--- src/rtl/kbd_mouse_sched.sv ---
// Keyboard/mouse event scheduler: buffers keycodes behind a valid/ack handshake with
// an enforced inter-code gap, holds the latest OSD key, and accumulates mouse deltas.
module kbd_mouse_sched #(
  parameter int unsigned KBD_DEPTH = 8,
  parameter int unsigned KBD_GAP   = 16
) (
  input  logic       clk_sys,
  input  logic       reset_n,
  input  logic       kms_strobe,
  input  logic [1:0] kms_type,
  input  logic [7:0] kms_data,
  input  logic       kms_idx,
  output logic       kbd_valid,
  output logic [7:0] kbd_code,
  input  logic       kbd_ack,
  output logic       kbd_ovf,
  input  logic       ovf_clr,
  output logic       osd_valid,
  output logic [7:0] osd_code,
  input  logic       osd_ack,
  output logic [7:0] m0_x,
  output logic [7:0] m0_y,
  output logic [7:0] m0_w,
  output logic [7:0] m1_x,
  output logic [7:0] m1_y,
  output logic [7:0] m1_w
);

  localparam int unsigned AW = $clog2(KBD_DEPTH);
  localparam int unsigned CW = AW + 1;

  typedef enum logic [1:0] {IDLE, PRESENT, GAP} kbd_state_e;

  kbd_state_e    state_q, state_d;
  logic [7:0]    gap_q, gap_d;
  logic          valid_q, valid_d;
  logic [7:0]    code_q, code_d;
  logic [7:0]    mem_q [KBD_DEPTH];
  logic [AW-1:0] wr_ptr_q, rd_ptr_q;
  logic [CW-1:0] cnt_q, cnt_d;
  logic          ovf_q;
  logic          osd_valid_q;
  logic [7:0]    osd_code_q;
  logic [1:0]    phase_q;
  logic          sel_q;
  logic [7:0]    mx_q [2];
  logic [7:0]    my_q [2];
  logic [7:0]    mw_q [2];

  logic push, pop, full, empty, push_ok;

  assign push    = kms_strobe && (kms_type == 2'd2);
  assign full    = (cnt_q == CW'(KBD_DEPTH));
  assign empty   = (cnt_q == '0);
  // A pop in the same cycle frees the slot being written, so a full FIFO still accepts.
  assign push_ok = push && (!full || pop);

  always_comb begin
    state_d = state_q;
    gap_d   = gap_q;
    valid_d = valid_q;
    code_d  = code_q;
    pop     = 1'b0;
    unique case (state_q)
      IDLE: begin
        if (!empty) begin
          pop     = 1'b1;
          code_d  = mem_q[rd_ptr_q];
          valid_d = 1'b1;
          state_d = PRESENT;
        end
      end
      PRESENT: begin
        if (kbd_ack) begin
          valid_d = 1'b0;
          gap_d   = 8'(KBD_GAP);
          state_d = (KBD_GAP == 0) ? IDLE : GAP;
        end
      end
      GAP: begin
        gap_d = gap_q - 8'd1;
        if (gap_q <= 8'd1) state_d = IDLE;
      end
      default: state_d = IDLE;
    endcase
  end

  always_comb begin
    cnt_d = cnt_q;
    case ({push_ok, pop})
      2'b10:   cnt_d = cnt_q + CW'(1);
      2'b01:   cnt_d = cnt_q - CW'(1);
      default: cnt_d = cnt_q;
    endcase
  end

  always_ff @(posedge clk_sys or negedge reset_n) begin
    if (!reset_n) begin
      state_q  <= IDLE;
      gap_q    <= '0;
      valid_q  <= 1'b0;
      code_q   <= '0;
      wr_ptr_q <= '0;
      rd_ptr_q <= '0;
      cnt_q    <= '0;
      ovf_q    <= 1'b0;
    end else begin
      state_q <= state_d;
      gap_q   <= gap_d;
      valid_q <= valid_d;
      code_q  <= code_d;
      cnt_q   <= cnt_d;
      if (push_ok) wr_ptr_q <= wr_ptr_q + AW'(1);
      if (pop)     rd_ptr_q <= rd_ptr_q + AW'(1);
      ovf_q <= (push && !push_ok) || (ovf_q && !ovf_clr);
    end
  end

  always_ff @(posedge clk_sys) begin
    if (push_ok) mem_q[wr_ptr_q] <= kms_data;
  end

  always_ff @(posedge clk_sys or negedge reset_n) begin
    if (!reset_n) begin
      osd_valid_q <= 1'b0;
      osd_code_q  <= '0;
    end else if (kms_strobe && (kms_type == 2'd3)) begin
      osd_valid_q <= 1'b1;
      osd_code_q  <= kms_data;
    end else if (osd_ack) begin
      osd_valid_q <= 1'b0;
    end
  end

  // Y and wheel go to the mouse latched by the preceding X strobe, not the current kms_idx.
  always_ff @(posedge clk_sys or negedge reset_n) begin
    if (!reset_n) begin
      phase_q <= '0;
      sel_q   <= 1'b0;
      for (int unsigned i = 0; i < 2; i++) begin
        mx_q[i] <= '0;
        my_q[i] <= '0;
        mw_q[i] <= '0;
      end
    end else if (kms_strobe) begin
      unique case (kms_type)
        2'd0: begin
          mx_q[kms_idx] <= mx_q[kms_idx] + kms_data;
          phase_q       <= 2'd1;
          sel_q         <= kms_idx;
        end
        2'd1: begin
          if (phase_q == 2'd1) begin
            my_q[sel_q] <= my_q[sel_q] + kms_data;
            phase_q     <= 2'd2;
          end else if (phase_q == 2'd2) begin
            mw_q[sel_q] <= mw_q[sel_q] + kms_data;
            phase_q     <= 2'd0;
          end
        end
        default: phase_q <= 2'd0;
      endcase
    end
  end

  assign kbd_valid = valid_q;
  assign kbd_code  = code_q;
  assign kbd_ovf   = ovf_q;
  assign osd_valid = osd_valid_q;
  assign osd_code  = osd_code_q;
  assign m0_x      = mx_q[0];
  assign m0_y      = my_q[0];
  assign m0_w      = mw_q[0];
  assign m1_x      = mx_q[1];
  assign m1_y      = my_q[1];
  assign m1_w      = mw_q[1];

endmodule

--- config.mk ---
export PLATFORM = ihp-sg13g2
export DESIGN_NAME = kbd_mouse_sched
export DESIGN_NICKNAME = d
export VERILOG_FILES = /design/src/rtl/kbd_mouse_sched.sv
export SDC_FILE = /design/constraint.sdc
export NUM_CORES = 1
export LEC_CHECK = 0
export BUFFER_PORTS_ARGS = -buffer_cell sg13g2_buf_2
export CAP_MARGIN = 15
export CORE_MARGIN = 17
export CORE_UTILIZATION = 40
export CTS_CLUSTER_SIZE = 6
export DETAILED_ROUTE_END_ITERATION = 16
export SYNTH_ARGS = -nofsm -noshare
export SYNTH_HDL_FRONTEND = slang
export SYNTH_SLANG_ARGS = --single-unit
--- constraint.sdc ---
create_clock -name clk_sys -period 4.1 [get_ports clk_sys]
set_input_delay 0.41 -clock clk_sys [delete_from_list [all_inputs] [get_ports clk_sys]]
set_output_delay 0.41 -clock clk_sys [all_outputs]
set_load 0.005 [all_outputs]
==> results.py, run 1 <==
metrics = {
    "logic_synthesis": {
        "ys_top_cells_by_area": "dfrbpq_1, mux2_1, mux4_1",
        "yosys.area.top_type": "dfrbpq_1",
        "synth_cells": 746,
        "ys_warn_count": 1,
        "seq_area_frac_synth_pct": 52.2,
        "synth_cell_types": 35,
        "synth.cell_area_um2": 14500,
        "synth_seq_cells": 154,
        "synth_area_per_cell_um2": 19.4,
        "synth_top_area_share_pct": 52.2,
    },
    "global_route": {
        "grt_pass1_wl_mm": 41.5,
        "track_usage_pct": 7.13,
        "overflow": 0,
        "grt_max_degree": 17,
        "grt_pass1_vias": 6004,
        "antenna_found_initial": 0,
    },
    "die": {
        "ioPinCount": 84,
        "fp.dieH_um": 224,
        "initial_utilization_pct": 41.2,
        "coreArea_um2": 35100,
        "taps": 0,
        "die_area_um2": 50200,
        "fp-row-count": 49,
        "die_x_um": 224,
    },
    "sta": {
        "hold_violations": 0,
        "grt_setup_unrepaired": "no",
        "fmax_mhz": 538,
        "fanout_violations": 1,
        "maxSlewHeadroom_pct": 77.7,
        "worstMarginPinSlew_ps": 559,
        "fin_setup_tns_ps": 0,
        "finalClockSkew_ps": 7.91,
        "slew_viol_final": 0,
        "setup_violations": 0,
        "min_period_over_period_pct": 45.3,
        "holdWs_ps": 186,
        "setup_slack_ps": 2240,
        "min_period_ps": 1860,
    },
    "clocking": {
        "post_cts_resized": 0,
        "clock_latency_ps": 370,
        "clockBufferDepth": 3,
        "cts-buffers-inserted": 49,
        "clk_pin_slew_worst_paths_ps": 30,
        "post_cts.repair.setup_buffers": 0,
        "htree_levels": 5,
        "ctsHoldBuffers": 0,
        "cts_sinks": 154,
        "cts_root_buffer": "buf_8",
        "cts_tree": "built",
    },
    "status": {
        "status": "finished with violations",
        "failed_checks": "fanout limit",
    },
    "place": {
        "place.gp.congestion": 0.518,
        "place_hpwl_mm": 20.1,
        "placed_cell_area_um2": 15500,
        "pre_cts_ws_ps": 2160,
        "dp_cells": 887,
        "portBuffers": 83,
    },
    "detailed_routing": {
        "dr_total_vias": 5621,
        "ant_nets": 0,
        "dr.pass1.iters": 4,
        "drc": 0,
        "wl_per_cell_um": 28.1,
        "totalWireLength_mm": 26.4,
        "avgViaCountPerCell": 5.97,
        "drtIter0Drc": 245,
    },
    "pwr": {
        "p_leak_nw": 1250,
        "power_mw": 6.13,
        "p_per_area_nw_per_um2": 361,
        "max-vdd-ir-drop_uv": 3740,
    },
    "worst_setup_path": {
        "path_class": "reg -> reg",
        "crit_path_cell_trace": "buf_1 -> buf_1 -> mux2_1 -> o21ai_1 -> a22oi_1 -> a21oi_2 -> a21oi_1 -> mux2_1 -> xnor2_1",
        "path_max_fanout": 8,
        "arrival_ps": 2100,
        "slowest_delay_ps": 270,
        "end_kind": "register",
        "required_ps": 4340,
        "critPathSlowestCell": "buf_1",
        "critPathLaunchType": "register",
    },
    "cells_and_area": {
        "diodes": 0,
        "design_area_um2": 17000,
        "nets": 955,
        "drive_above_1_share_pct": 14.9,
        "area_delta_synth_final_pct": 17.5,
        "fin_util_pct": 48.4,
        "fillerInstances": 1957,
        "fin_cells": 942,
    },
    "worst_hold_path": {
        "hold_class": "in -> reg",
    },
    "flow_run": {
        "drv_cap": 0,
    },
}
-- layout by cell type (no fill, tap or decap), types with 5 or more instances in the layout --
master    Yosys  routed
o21ai_1      53      53
a21o_1       12      12
nand2b_1      9       9
a21oi_1      42      42
nand4_1       6       6
a221oi_1      6       6
a22oi_1      13      13
mux2_1       86      86
nor2b_1      19      19
inv_1        22      28
and2_1       14      14
or3_1         5       5
buf_16        2      16
xor2_1       23      23
nor2_1       39      39
nand3_1      16      16
buf_1        32      52
buf_8         1      33
buf_2        14      83
dfrbpq_1    154     154
xnor2_1      40      40
tiehi         1      64
mux4_1       16      16
nor3_1       11      11
nand2_1      83      83
-- where the power goes --
part	internal (mW)	total, mW	switching (mW)
Clock	1.16	1.66	0.503
Combinational	0.764	1.38	0.611
Sequential	2.81	3.10	0.283
-- Yosys cell counts --
cell type	count
a22oi_1	13
inv_1	22
nor3_1	11
buf_16	2
nor2_1	39
or3_1	5
a221oi_1	6
buf_4	8
inv_2	1
a21oi_2	2
nand2b_1	9
or2_1	1
nand2_1	83
mux4_1	16
nand4_1	6
o21ai_1	53
nand3_1	16
nand2_2	3
nor4_1	4
nor2b_1	19
mux2_1	86
xor2_1	23
a21oi_1	42
xnor2_1	40
and2_1	14
dfrbpq_1	154
and3_1	2
buf_1	32
nor2b_2	1
buf_8	1
a21o_1	12
nor4_2	1
buf_2	14
tiehi	1
nand3b_1	4
-- kinds of logic after synthesis --
group	share of synthesized area, %
AOI/OAI and AO/OA	8.79
xor gates and xnor gates	6.32
buffers and inverters	4.96
DFF	52.2
muxes	15.0
other	0.0502
and+or+nand+nor	12.7
-- final cells by class --
class	count	area [um^2]	area share (%)
Sequential cell	154	7540	44.4
Multi-Input combinational cell	511	6190	36.4
Clock buffer	49	1500	8.85
Timing Repair Buffer	135	1130	6.65
Tie cell	64	464	2.73
Inverter	23	127	0.747
Clock inverter	6	32.7	0.192
-- metal layers --
layer	share of wire (%)	global-route usage (%)	wire (um)
Metal5	0	0	0
Metal4	2.7	0.0957	727
Metal2	53	17.9	14100
Metal3	44	11.3	11600
-- state kept, by name (all words and copies together), names as in the netlist --
register	flops
mem_q	64
gap_q	8
kbd_code	8
m0_w	8
m0_x	8
m0_y	8
m1_w	8
m1_x	8
m1_y	8
osd_code	8
cnt_q	4
rd_ptr_q	3
wr_ptr_q	3
phase_q	2
state_q	2
kbd_ovf	1
kbd_valid	1
osd_valid	1
sel_q	1
-- path summary, 6_finish.rpt --
check | from | end | slack, ps | depth (start not counted)
worst max-delay path | sel_q | m0_w[7] | 2240 | 9
worst min-delay path | osd_ack | osd_valid | 190 | 2
worst max register to register | sel_q | m0_w[7] | 2240 | 9
worst min register to register | m1_x[7] | m1_x[7] | 280 | 1
max in group asynchronous | reset_n | kbd_code[1] | 2870 | 5
min in group asynchronous | reset_n | m0_w[2] | 260 | 1
-- critical path, delay by kind of cell (launching register included) --
kind,cells,cell delay [ps]
buffers and inverters,2,490
flip-flops,1,220
XOR/XNOR,1,80
AO/OA/AOI/OAI,4,510
multiplexers,2,440
(Power assumes the default switching activity.)
==> inputs of run 2 (changes only) <==
==> constraint.sdc (replaced) <==
create_clock -name clk_sys -period 1.6 [get_ports clk_sys]
set_input_delay 0.16 -clock clk_sys [delete_from_list [all_inputs] [get_ports clk_sys]]
set_output_delay 0.16 -clock clk_sys [all_outputs]
set_load 0.005 [all_outputs]
==> results.py, run 2 (synthesized netlist as in run 1, its figures left out) <==
metrics = {
    "status": {
        "status": "finished with violations",
        "failed_checks": "fanout limit",
    },
    "global_route": {
        "antenna_found_initial": 0,
        "track_usage_pct": 7.24,
        "grt_max_degree": 17,
        "overflow": 0,
        "grt_pass1_vias": 6179,
        "grt_pass1_wl_mm": 42.1,
    },
    "clocking": {
        "cts_sinks": 154,
        "cts_root_buffer": "buf_8",
        "post_cts_resized": 0,
        "cts_tree": "built",
        "cts-buffers-inserted": 49,
        "clk_pin_slew_worst_paths_ps": 30,
        "htree_levels": 5,
        "clockBufferDepth": 3,
        "clock_latency_ps": 380,
    },
    "detailed_routing": {
        "dr_total_vias": 5796,
        "drtIter0Drc": 182,
        "dr.pass1.iters": 4,
        "drc": 0,
        "ant_nets": 0,
        "avgViaCountPerCell": 5.90,
        "wl_per_cell_um": 27.7,
        "totalWireLength_mm": 27.2,
    },
    "sta": {
        "slew_viol_final": 0,
        "setup_violations": 0,
        "maxSlewHeadroom_pct": 80.8,
        "min_period_over_period_pct": 90.9,
        "worstMarginPinSlew_ps": 480,
        "fmax_mhz": 688,
        "fin_setup_tns_ps": 0,
        "grt_setup_unrepaired": "no",
        "hold_violations": 0,
        "finalClockSkew_ps": 16.1,
        "min_period_ps": 1450,
        "fanout_violations": 1,
    },
    "cells_and_area": {
        "area_delta_synth_final_pct": 20.3,
        "fin_cells": 982,
        "nets": 995,
        "fin_util_pct": 49.6,
        "largest_register_ffs": 64,
        "design_area_um2": 17400,
        "drive_above_1_share_pct": 16.5,
        "diodes": 0,
        "final_cell_mix": "dfrbpq_1, buf_2, mux2_1",
        "mostFrequentLayoutCell": "dfrbpq_1",
        "largest-register": "mem_q",
    },
    "die": {
        "ioPinCount": 84,
        "die_area_um2": 50200,
        "coreArea_um2": 35100,
        "initial_utilization_pct": 41.2,
        "fp-row-count": 49,
        "die_x_um": 224,
        "taps": 0,
        "fp.dieH_um": 224,
    },
    "pwr": {
        "p_leak_nw": 1210,
        "p_per_area_nw_per_um2": 912,
        "max-vdd-ir-drop_uv": 12800,
    },
    "worst_setup_path": {
        "path_max_fanout": 6,
        "critPathLaunchType": "register",
        "path_class": "reg -> reg",
        "required_ps": 1850,
        "r2r_start": "cnt_q[0]",
        "arrival_ps": 1700,
        "end_kind": "register",
        "startpoint": "cnt_q[0]",
    },
    "place": {
        "place.gp.congestion": 0.518,
        "placed_cell_area_um2": 15800,
        "dp_cells": 920,
        "place_hpwl_mm": 20.5,
        "portBuffers": 83,
    },
    "worst_hold_path": {
        "holdCritStartpoint": "kms_data[0]",
        "hold_class": "in -> reg",
    },
    "flow_run": {
        "drv_cap": 0,
    },
}
-- run 2: through the flow --
| stage | hold WS, ps | power, mW | worst slack [ps] |
|---|---|---|---|
| finish | 21.7 | 15.9 | 146 |
| floorplan | 241 | 10.4 | 244 |
| CTS | 2.41 | 15.9 | 133 |
| global route | 1.40 | 16.6 | 41.4 |
| global placement | 273 | 11.6 | 101 |
| detailed placement | 275 | 11.6 | 57.4 |
-- run 2: routing by layer --
metal | global-route usage [%] | routed length (um)
Metal3 | 11.5 | 11900
Metal5 | 0 | 0
Metal4 | 0 | 503
Metal2 | 18.2 | 14800
-- run 2: what timing repair did --
item,4_1_cts,5_1_grt
hold buffers,4,0
endpoints found under the setup margin,0,1
endpoints found under the hold margin,4,0
setup buffers,0,3
-- run 2: power breakdown --
part	switching, mW	internal, mW	total [mW]
Combinational	1.62	2.04	3.66
Clock	1.30	2.97	4.27
Sequential	0.734	7.21	7.94
Total	3.65	12.2	15.9
-- run 2: critical path, stage by stage, from the launching register on --
cell and delay, ps:
dfrbpq_1 220, nor3_1 150, nand3_1 150, and2_1 150, and2_1 150, nand3_1 80
buf_2 140, buf_1 160, nand2_1 80, o21ai_1 40
-- run 2: final timing paths --
path	endpoint	slack [ps]	cells past startpoint
hold reg to reg	osd_code[0]	280	2
min in group asynchronous	m0_w[2]	70	1
max in group asynchronous	m0_w[7]	1030	3
setup reg to reg	mem_q[7][2]	150	9
hold / removal	m0_y[0]	20	3
setup / recovery	mem_q[7][2]	150	9
-- run 2: layout make-up --
type / count / area (um^2)
Fill cell: 2021 / 17700
Sequential cell: 154 / 7540
Multi-Input combinational cell: 511 / 6190
Timing Repair Buffer: 175 / 1540
Clock buffer: 49 / 1500
Tie cell: 64 / 464
Inverter: 23 / 127
Clock inverter: 6 / 32.7
==> inputs of run 3 (changes only) <==
--- a/config.mk
+++ b/config.mk
@@ -11,6 +11,7 @@
 export CORE_UTILIZATION = 40
 export CTS_CLUSTER_SIZE = 6
 export DETAILED_ROUTE_END_ITERATION = 16
+export RECOVER_POWER = 100
 export SYNTH_ARGS = -nofsm -noshare
 export SYNTH_HDL_FRONTEND = slang
 export SYNTH_SLANG_ARGS = --single-unit
==> results.py, run 3 (synthesized netlist as in run 1, its figures left out) <==
metrics = {
    "pwr": {
        "power_frac_seq_pct": 50.4,
        "p_leak_nw": 1210,
        "p_int_mw": 12.1,
        "switchingPower_mw": 3.62,
        "p_per_area_nw_per_um2": 912,
        "p_comb_share_pct": 22.4,
        "max-vdd-ir-drop_uv": 10700,
        "pwr-share-clk_pct": 27.2,
        "swShare_pct": 23.1,
    },
    "worst_setup_path": {
        "crit_buf_inv": 2,
        "critPathLaunchType": "register",
        "path_class": "reg -> reg",
        "worst_path_most_repeated_cell": "nand3_1",
        "path_max_fanout": 7,
        "critPathSlowestCell": "dfrbpq_1",
        "end_kind": "register",
        "slowest_delay_ps": 220,
        "arrival_ps": 1720,
        "crit_family": "simple AND/OR/NAND/NOR gates",
        "crit_path_cell_trace": "nor3_1 -> nand3_1 -> and2_1 -> nor2b_1 -> nand3_1 -> buf_4 -> buf_1 -> mux2_1",
        "required_ps": 1860,
    },
    "sta": {
        "hold_violations": 0,
        "min_period_over_period_pct": 90.9,
        "setup_violations": 0,
        "grt_setup_unrepaired": "no",
        "fmax_mhz": 687,
        "slew_viol_final": 0,
        "finalClockSkew_ps": 16.0,
        "maxSlewHeadroom_pct": 81.1,
        "fin_setup_tns_ps": 0,
        "holdWs_ps": 19.8,
        "worstMarginPinSlew_ps": 474,
        "fanout_violations": 1,
        "min_period_ps": 1460,
    },
    "die": {
        "die_x_um": 224,
        "ioPinCount": 84,
        "fp.dieH_um": 224,
        "die_area_um2": 50200,
        "taps": 0,
        "initial_utilization_pct": 41.2,
        "coreArea_um2": 35100,
        "fp-row-count": 49,
    },
    "cells_and_area": {
        "area_delta_synth_final_pct": 19.1,
        "largest-register": "mem_q",
        "nets": 995,
        "drive_above_1_share_pct": 8.25,
        "diodes": 0,
        "largest_register_ffs": 64,
        "final_cell_mix": "dfrbpq_1, buf_1, nand2_1, mux2_1, tiehi",
        "mostFrequentLayoutCell": "dfrbpq_1",
    },
    "status": {
        "failed_checks": "fanout limit",
        "status": "finished with violations",
    },
    "flow_run": {
        "drv_cap": 0,
    },
    "clocking": {
        "clockBufferDepth": 3,
        "post_cts_resized": 0,
        "cts_sinks": 154,
        "clk_pin_slew_worst_paths_ps": 30,
        "cts_tree": "built",
        "clock_latency_ps": 380,
        "cts-buffers-inserted": 49,
        "cts_root_buffer": "buf_8",
        "htree_levels": 5,
    },
    "detailed_routing": {
        "totalWireLength_mm": 27.2,
        "dr.pass1.iters": 4,
        "ant_nets": 0,
        "avgViaCountPerCell": 5.93,
        "wl_per_cell_um": 27.7,
        "drc": 0,
        "drtIter0Drc": 194,
        "dr_total_vias": 5826,
    },
    "global_route": {
        "track_usage_pct": 7.24,
        "antenna_found_initial": 0,
        "grt_pass1_wl_mm": 42.1,
        "grt_max_degree": 17,
        "grt_pass1_vias": 6179,
        "overflow": 0,
    },
    "place": {
        "place_hpwl_mm": 20.5,
        "place.gp.congestion": 0.518,
        "portBuffers": 83,
    },
    "worst_hold_path": {
        "hold_class": "in -> reg",
    },
}
==> run 3: final cells by class <==
class	instances	area [um^2]
sequential	154	7540
inverter	23	127
fill	2044	17900
multi-input combinational	511	6170
clock inverter	6	32.7
clock buffer	49	1500
tie	64	464
timing repair buffer	175	1380
==> run 3: final timing paths <==
path                             start     endpoint  slack (ps)  cells past startpoint
min                        kms_data[0]      m0_y[0]          20                      3
min in group asynchronous      reset_n      m0_w[2]         180                      1
max                           cnt_q[0]  mem_q[6][6]         140                      8
max in group asynchronous      reset_n      m1_w[7]         850                      3
max reg2reg                   cnt_q[0]  mem_q[6][6]         140                      8
min reg2reg                    m1_x[7]      m1_x[7]         280                      1
==> run 3: power groups by stage <==
stage	logic, mW	registers, mW	clock network (mW)
6_report	3.51	7.92	4.27
5_1_grt	3.89	8.07	4.51
4_1_cts	3.67	7.96	4.32
3_5_place_dp	3.64	7.99	0
3_3_place_gp	3.59	7.97	0
2_1_floorplan	2.73	7.69	0
==> run 3: worst reg2reg max path, delay by kind of cell (launching register included) <==
kind / cells / stage delay [ps]
AND/OR/NAND/NOR: 5 / 620
buffers and inverters: 2 / 300
flip-flops: 1 / 220
multiplexers: 1 / 200
==> run 3: timing repair <==
action                                  in CTS  in global routing
endpoints found under the hold margin        4                  0
endpoints found under the setup margin       0                  1
hold buffers                                 4                  0
setup buffers                                0                  3
==> run 3: stage by stage <==
stage | cells | utilization, % | cell area (um^2) | power (mW) | worst slack [ps]
detailed placement | 920 | 44.9 | 15800 | 11.6 | 57.4
global placement | 920 | 44.9 | 15800 | 11.6 | 101
CTS | 979 | 49.5 | 17400 | 15.9 | 133
floorplan | 809 | - | 14900 | 10.4 | 244
finish | 982 | 49.0 | 17200 | 15.7 | 145
global route | 982 | 49.0 | 17200 | 16.5 | 25.1
==> run 3: routing by layer <==
metal | global-route usage [%] | vias up | routed length, um
Metal4 | 0 | 0 | 490
Metal3 | 11.5 | 74 | 11900
Metal5 | 0 | - | 0
Metal2 | 18.2 | 2637 | 14700
Metal1 | - | 3115 | -
